### src/rtl/border_mean_scheduler.sv
`timescale 1ns/1ps
`default_nettype none
// +--------------------------------------------------------------------------+
// | border_mean_scheduler                                                    |
// | Post-frame scan of the border accumulator bank: one shared serial        |
// | divider computes sum/count per side x level into a result table.         |
// | Optional: BORDER_MEAN_ROUND_EN selects round-half-up division.           |
// | Rev 1.0                                                                  |
// +--------------------------------------------------------------------------+
module border_mean_scheduler #(
    parameter int LEVELS = 32,
    parameter int SUM_W  = 32,
    parameter int CNT_W  = 16,
    parameter int PIX_W  = 24
) (
    input  logic                         clk,
    input  logic                         rst,
    input  logic                         frame_done,
    output logic [2+$clog2(LEVELS)-1:0]  stat_addr,
    input  logic [SUM_W-1:0]             stat_sum,
    input  logic [CNT_W-1:0]             stat_cnt,
    output logic                         clear_req,
    output logic                         busy,
    output logic                         done,
    output logic                         overrun,
    input  logic [1:0]                   rd_side,
    input  logic [$clog2(LEVELS)-1:0]    rd_level,
    output logic [PIX_W-1:0]             rd_mean
);

    localparam int c_lvl_w  = $clog2(LEVELS);
    localparam int c_addr_w = 2 + c_lvl_w;
    localparam int c_n_ent  = 4 * LEVELS;
`ifdef BORDER_MEAN_ROUND_EN
    localparam int c_div_w  = SUM_W + 1;
`else
    localparam int c_div_w  = SUM_W;
`endif
    localparam int c_bit_w  = $clog2(c_div_w);

    localparam logic [c_addr_w-1:0] c_last_idx = '1;
    localparam logic [c_bit_w-1:0]  c_last_bit = c_bit_w'(c_div_w - 1);
    localparam logic [c_div_w-1:0]  c_pix_max  = c_div_w'({PIX_W{1'b1}});

    localparam logic [2:0] c_st_idle  = 3'd0;
    localparam logic [2:0] c_st_fetch = 3'd1;
    localparam logic [2:0] c_st_wait  = 3'd2;
    localparam logic [2:0] c_st_div   = 3'd3;
    localparam logic [2:0] c_st_store = 3'd4;
    localparam logic [2:0] c_st_clear = 3'd5;
    localparam logic [2:0] c_st_done  = 3'd6;

    logic [2:0]          r_state;
    logic [c_addr_w-1:0] r_idx;
    logic                r_overrun;
    logic [c_div_w-1:0]  r_quo;
    logic [CNT_W-1:0]    r_rem;
    logic [CNT_W-1:0]    r_div;
    logic [c_bit_w-1:0]  r_bit;
    logic [PIX_W-1:0]    r_rd_mean;
    logic [PIX_W-1:0]    r_table [c_n_ent];

    logic [c_div_w-1:0]  w_dividend;
    logic [CNT_W:0]      w_trial;
    logic [CNT_W:0]      w_diff;
    logic                w_ge;
    logic [PIX_W-1:0]    w_result;

`ifdef BORDER_MEAN_ROUND_EN
    assign w_dividend = {1'b0, stat_sum} + c_div_w'(stat_cnt >> 1);
`else
    assign w_dividend = stat_sum;
`endif

    // Restoring step: the dividend shifts out of r_quo MSB-first while quotient bits shift in.
    assign w_trial  = {r_rem, r_quo[c_div_w-1]};
    assign w_diff   = w_trial - {1'b0, r_div};
    assign w_ge     = (w_trial >= {1'b0, r_div});
    assign w_result = (r_quo > c_pix_max) ? {PIX_W{1'b1}} : r_quo[PIX_W-1:0];

    always_ff @(posedge clk) begin
        if (rst) begin
            r_state   <= c_st_idle;
            r_idx     <= '0;
            r_overrun <= 1'b0;
            r_quo     <= '0;
            r_rem     <= '0;
            r_div     <= '0;
            r_bit     <= '0;
        end else begin
            if (frame_done && (r_state != c_st_idle))
                r_overrun <= 1'b1;
            case (r_state)
                c_st_idle: begin
                    if (frame_done) begin
                        r_idx   <= '0;
                        r_state <= c_st_fetch;
                    end
                end
                c_st_fetch: r_state <= c_st_wait;
                c_st_wait: begin
                    r_div <= stat_cnt;
                    r_rem <= '0;
                    r_bit <= '0;
                    if (stat_cnt == '0) begin
                        r_quo   <= '0;
                        r_state <= c_st_store;
                    end else begin
                        r_quo   <= w_dividend;
                        r_state <= c_st_div;
                    end
                end
                c_st_div: begin
                    r_rem <= CNT_W'(w_ge ? w_diff : w_trial);
                    r_quo <= {r_quo[c_div_w-2:0], w_ge};
                    r_bit <= r_bit + 1'b1;
                    if (r_bit == c_last_bit)
                        r_state <= c_st_store;
                end
                c_st_store: begin
                    if (r_idx == c_last_idx) begin
                        r_state <= c_st_clear;
                    end else begin
                        r_idx   <= r_idx + 1'b1;
                        r_state <= c_st_fetch;
                    end
                end
                c_st_clear: r_state <= c_st_done;
                c_st_done:  r_state <= c_st_idle;
                default:    r_state <= c_st_idle;
            endcase
        end
    end

    // Table is deliberately unreset; a write coinciding with rst is dropped.
    always_ff @(posedge clk) begin
        if (!rst && (r_state == c_st_store))
            r_table[r_idx] <= w_result;
    end

    always_ff @(posedge clk) begin
        if (rst)
            r_rd_mean <= '0;
        else
            r_rd_mean <= r_table[{rd_side, rd_level}];
    end

    assign stat_addr = r_idx;
    assign busy      = (r_state != c_st_idle);
    assign clear_req = (r_state == c_st_clear);
    assign done      = (r_state == c_st_done);
    assign overrun   = r_overrun;
    assign rd_mean   = r_rd_mean;

endmodule
`default_nettype wire
### config.mk
export PLATFORM = ihp-sg13g2
export DESIGN_NAME = border_mean_scheduler
export DESIGN_NICKNAME = d
export VERILOG_FILES = /design/src/rtl/border_mean_scheduler.sv
export SDC_FILE = /design/constraint.sdc
export NUM_CORES = 2
export LEC_CHECK = 0
export BUFFER_PORTS_ARGS = -buffer_cell sg13g2_buf_2
export CORE_UTILIZATION = 59
export CTS_CLUSTER_DIAMETER = 80
export DETAILED_ROUTE_END_ITERATION = 12
export PLACE_DENSITY = 0.89
export SETUP_SLACK_MARGIN = 0.05
export SLEW_MARGIN = 40
export SYNTH_ARGS = -nofsm -noshare
export SYNTH_HDL_FRONTEND = slang
export SYNTH_SLANG_ARGS = --single-unit
### constraint.sdc
create_clock -name clk -period 3.6 [get_ports clk]
set_input_delay 0.54 -clock clk [delete_from_list [all_inputs] [get_ports clk]]
set_output_delay 0.54 -clock clk [all_outputs]
set_load 0.01 [all_outputs]
; ---- Word-level counts from Yosys, hierarchy flattened
; Memory sizes are Yosys's and may differ from the RTL's. A register that Yosys moved wholly into a read port is not among the register bits.
; Cells that the tools add are included.
[word_totals]
register_bits = 80
mem_bits_rw = 3072
inputBits = 58
out_inout_bits = 35
memories = 1
[memory_table]
columns = name, depth, width, read_ports, rd_clocked_by_memory_dff, write_ports, line
row1 = r_table, 128, 24, 1, 1, 1, 61  ; logic [PIX_W-1:0] r_table [c_n_ent];
[op_classes]
addsub = 3
n_lt_le_gt_ge = 2
n_eq_ne = 11
mux = 16
n_reduce_logical = 10
[ops]
columns = op, n
row1 = one-hot mux 32 bit (2 select lines), 1
row2 = "> comparator 32 x 24 -> 1 bit, second input constant", 1
row3 = two-way mux 32 bit, 1
row4 = one-hot mux 16 bit (2 select lines), 1
row5 = two-way mux 24 bit, 1
row6 = one-hot mux 3 bit (6 select lines), 1
row7 = >= comparator 17 x 16 -> 1 bit, 1
row8 = logical NOT 16 bit, 1
row9 = two-way mux 16 bit, 1
row10 = subtractor 16 bit, 1
row11 = two-way mux 7 bit, 2
row12 = one-hot mux 7 bit (2 select lines), 1
row13 = two-way mux 3 bit, 4
row14 = one-hot mux 5 bit (2 select lines), 1
row15 = "equality test 3 bit, second input constant", 3
row16 = "adder 7 x 1 -> 7 bit, second input constant", 1
row17 = "equality test 7 bit, second input constant", 1
row18 = "equality test 3 x 2 -> 1 bit, second input constant", 2
row19 = "!= test 2 bit, second input constant", 3
row20 = "adder 5 x 1 -> 5 bit, second input constant", 1
row21 = "equality test 5 bit, second input constant", 1
row22 = nonzero test 2 bit, 2
row23 = "equality test 3 x 1 -> 1 bit, second input constant", 1
row24 = logical NOT 3 bit, 1
row25 = other kinds (6), 8

; ---- Logic depth before layout (Yosys ltp)
[depth]
word_depth = 4
ltp_mapped = 18
mapped_depth_nobuf = 11

; ---- Least setup slack after synthesis
; Ideal clock, no wire load.
[synth_timing]
kind = input to register
startpoint = input port rd_level[2]
endpoint = register r_rd_mean[16] (netlist: rd_mean[16]) (read register of r_table)
setup_time_ns = 0.124
arrival_ns = 2.136
required_ns = 3.476
slack_ns = 1.340
path_stages = 9
path_buffers = 4
path_cell_list = buf_2 -> buf_2 -> buf_1 -> buf_1 -> mux4_1 -> mux4_1 -> mux4_1 -> a21oi_1 -> nor2_1
[synth_rtl]
columns = element, line
row1 = start: declaration, 27  ; input logic [$clog2(LEVELS)-1:0] rd_level,
row2 = end: declaration, 60  ; logic [PIX_W-1:0] r_rd_mean;

; ---- Final worst setup path
[layout_timing]
startpoint = register r_state[1]
endpoint = memory r_table[60][20]
[layout_between]
elab_chain_len = 4
[layout_rtl]
columns = element, line
row1 = start: declaration, 53  ; logic [2:0] r_state;
row2 = start signal: assignment, 83  ; r_state <= c_st_idle;
row3 = start signal: assignment, 97  ; r_state <= c_st_fetch;
row4 = start signal: assignment, 100  ; c_st_fetch: r_state <= c_st_wait;
row5 = equality test 3 bit, 137  ; if (!rst && (r_state == c_st_store))
row6 = logical AND 1 bit, 137
row7 = two-way mux 1 bit, 137
row8 = two-way mux 1 bit (implied by the code), 138  ; r_table[r_idx] <= w_result;
row9 = end: declaration, 61
; Every way passes these cells.

==> flow_summary.rst <==
.. list-table::
   :header-rows: 1

   * - Metric
     - Value
   * - Synthesis-stage register bit count
     - 3176
   * - Number of antenna violations at the first check in global routing
     - 7
   * - Metal4 Routed Length
     - 123000 um
   * - Top FF cell, synth
     - sg13g2_dfrbpq_1
   * - Xor/xnor cell area share of the yosys netlist
     - 0.09877%
   * - Port bufs
     - 92
   * - Clock buffers created by TritonCTS
     - 480
   * - Layout Skew
     - 0.01895 ns
   * - Number of nets in the layout
     - 17.13k
   * - Worst IR Drop VDD
     - 0.008038 V
   * - H-tree Lvls
     - 6
   * - Max Clk Rate
     - 301.7 MHz
   * - Number of distinct library cells after synthesis
     - 40
   * - Cell count after synthesis
     - 12.77k
   * - Pins Over Slew Limit
     - 0
   * - Global placer's final weighted congestion
     - 0.5141
   * - RSZ-0062 raised after global routing
     - false
   * - Largest fanout on the critical path
     - 8
   * - Element type at the critical path end
     - register
   * - Compound-Gate Fraction of Synth Area
     - 11.45%
   * - Length in cells of the worst reg-to-reg path
     - 12
   * - First-pass detailed-route iteration total
     - 5
   * - Classification of the worst setup path
     - register to register
   * - Slew @ Worst Pin
     - 1.320 ns
   * - Violated checks
     - fanout limit
   * - Synthesized cell area
     - 264500 um2
   * - DP HPWL
     - 446600 um
   * - Worst slew slack as a fraction of its limit
     - 47.35%
   * - Result of the run
     - finished with violations
   * - Overflow after GRT
     - 0
   * - Library cell appearing most often on the critical path
     - sg13g2_buf_1
   * - Clock Sink Count
     - 3176
   * - Well Taps
     - 0
   * - Type of the tightest min-delay check
     - primary input to register
   * - TritonCTS clock tree
     - built
   * - Longest Clk Path Bufs
     - 4
   * - Mapped Avg Cell Area
     - 20.71 um2
   * - Wire length of the first global-routing pass
     - 1058000 um
   * - Detailed-route via count
     - 128.0k
   * - Crit start category
     - register
   * - Average routed wire per standard cell
     - 43.12 um
   * - Number of global-route vias before repair
     - 120.8k
   * - CP peak stage delay
     - 0.46 ns
   * - Layout-stage area growth over the synthesis result
     - 19.46%
   * - Sequential area share after synthesis
     - 58.82%
   * - Fin crit period
     - 3.314 ns
   * - Area taken by flip-flops and latches
     - 155600 um2
   * - Worst-Skew Late Latency
     - 0.50 ns
   * - Number of fill cells in the layout
     - 15.47k
   * - Syn. warnings
     - 1
   * - Combinational family with the most area after synthesis
     - multiplexers
   * - Row count
     - 176
   * - Metal2 layer wirelength in the final routing
     - 333400 um
   * - Power per Cell Area
     - 294.7 nW/um2
   * - Share of post-route cells with drive strength above 1
     - 5.866%
   * - Metal3 Wirelength
     - 277000 um
   * - Hold depth
     - 3
   * - Worst EP required
     - 3.96 ns
   * - Ordered cell list for the critical path
     - nor2_1 -> nand3_1 -> nor2_1 -> nand2_1 -> nor2_1 -> buf_1 -> nand2_1 -> buf_1 -> buf_1 -> buf_1 -> nand2_1 -> o21ai_1
   * - Post-synthesis simple-gate area fraction
     - 10.44%
   * - Remaining routing DRC violations
     - 0
   * - Final setup violation count
     - 0
   * - Dpl ws
     - 0.3403 ns
   * - Pin count of the biggest net entering global routing
     - 17
   * - Post-route clock period utilization
     - 92.06%
   * - Vias per std cell
     - 7.479
   * - Multiplexer area fraction after synthesis
     - 14.19%
   * - Library cell used as clock root buffer
     - sg13g2_buf_16
   * - Width of the chip
     - 704.6 um
   * - Overall track demand over capacity in global routing
     - 18.38%
   * - First-iteration detailed-routing DRC count
     - 14.77k
   * - Kind of cell adding the most delay to the critical path
     - simple AND/OR/NAND/NOR gates
   * - Boundary pin count
     - 93
   * - CP max stage cell
     - sg13g2_buf_1
   * - Final critical-path setup slack
     - 0.2859 ns
   * - Initial core utilization
     - 59.42%
   * - Post-cts gate resize count
     - 0
   * - Max-cap violations
     - 0
   * - Die Footprint
     - 496400 um2
   * - Critical path buffer and inverter count
     - 4
   * - Levels on crit path
     - 12
   * - Die height
     - 704.6 um
   * - Post-detailed-routing wire length
     - 738300 um
   * - Clock slew at reported path FFs
     - 0.03 ns
   * - Core area
     - 445200 um2
   * - Pins over their fanout limit
     - 2
   * - Area used by multi-input combinational logic
     - 95710 um2
   * - Crit path arrival time
     - 3.68 ns
   * - Leakage power
     - 10820 nW
   * - Final number of hold-violating endpoints
     - 0
   * - Number of nets with antenna violations after detailed routing
     - 0
   * - Final-layout setup total negative slack
     - 0 ns
[worst reg2reg max path, stage delays in order, from the launching register on]
cell and delay (ns):
sg13g2_dfrbpq_1 0.23, sg13g2_nor2_1 0.25, sg13g2_nand3_1 0.44, sg13g2_nor2_1 0.36
sg13g2_nand2_1 0.12, sg13g2_nor2_1 0.15, sg13g2_buf_1 0.46, sg13g2_nand2_1 0.32
sg13g2_buf_1 0.32, sg13g2_buf_1 0.23, sg13g2_buf_1 0.17, sg13g2_nand2_1 0.08
sg13g2_o21ai_1 0.06
[power breakdown]
part	internal (mW)	switching, mW
clock	21.3	11.4
sequential	48.2	0.148
combinational	3.04	9.07
total	72.5	20.6
[layout make-up]
type	instances	area share, %
clock buffers	527	7.565
diodes	5	0.008613
multi-input cells	8046	30.29
repair buffers	2165	5.559
tie cells	3176	7.294
inverters	22	0.04134
flip-flops and latches	3176	49.24
clock inverters	3	0.006316
[kinds of logic after synthesis]
kind of cell / count (synthesis)
compound gates: 3306
xor+xnor: 18
buf+inv: 1550
flops: 3176
mux: 1011
other cells: 1
simple gates: 3711
[metrics by stage]
stage	total power, mW	cells	hold slack (ns)	cell area, um2	util (%)
floorplan	55.20	15950	0.2622	287600	-
global placement	59.51	16580	0.2697	292000	65.60
detailed placement	59.71	16580	0.2753	292000	65.60
CTS	92.06	17110	0.009495	316000	70.98
global route	94.35	17120	0.001852	316000	70.98
finish	93.12	17120	0.2372	316000	70.99
[final timing paths]
kind | from | endpoint | slack [ns]
worst max register to register | r_state[1] | r_table[60][20] | 0.29
worst min-delay path | stat_cnt[2] | r_div[2] | 0.24
worst min register to register | r_table[65][9] | r_table[65][9] | 0.28
worst max-delay path | r_state[1] | r_table[60][20] | 0.29
[synthesized netlist by cell type (8+ instances only)]
cell,n,share of area (%)
sg13g2_a21oi_1,1430,4.9
sg13g2_a221oi_1,43,0.24
sg13g2_a22oi_1,8,0.033
sg13g2_and2_1,10,0.034
sg13g2_buf_1,947,2.6
sg13g2_buf_2,479,1.6
sg13g2_buf_4,72,0.40
sg13g2_buf_8,23,0.21
sg13g2_dfrbpq_1,3176,59
sg13g2_inv_1,16,0.033
sg13g2_mux2_1,49,0.34
sg13g2_mux4_1,962,14
sg13g2_nand2_1,1940,5.3
sg13g2_nand2b_1,62,0.21
sg13g2_nand3_1,37,0.13
sg13g2_nand4_1,15,0.062
sg13g2_nor2_1,1512,4.1
sg13g2_nor2b_1,39,0.13
sg13g2_nor3_1,48,0.16
sg13g2_nor4_1,9,0.037
sg13g2_o21ai_1,1813,6.2
sg13g2_or4_2,8,0.049
sg13g2_xnor2_1,16,0.088
[state kept, by name, indices dropped and copies added (netlist names)]
signal	flops
r_table	3072
r_quo	32
r_state	3
stat_addr	7
r_bit	5
rd_mean	24
r_div	16
r_rem	16
overrun	1
[placed cells by master (no fill, tap or decap), drive strengths merged, types with 9 or more instances in the layout]
cell	instances
and2	10
inv	25
nor4	9
buf	2691
nor3	50
o21ai	1813
nor2	1512
tiehi	3176
xnor2	16
a221oi	43
nand2	1940
mux2	49
dfrbpq	3176
nand2b	63
nor2b	43
or4	10
nand4	15
a21oi	1435
mux4	962
nand3	37
[repair_timing]
action                                 in CTS  in global routing
hold buffers                                0                  1
setup buffers                               0                  0
endpoints found under the hold margin       0                  1
[layer usage]
layer   GRT usage, %  vias to the layer above  share of wire [%]
Metal5        0.2105                        -               0.67
Metal4         6.121                      418                 17
Metal3         24.52                    12280                 38
Metal2         45.04                    61850                 45
Metal1             -                    53510                  -
(Power assumes the default switching activity.)
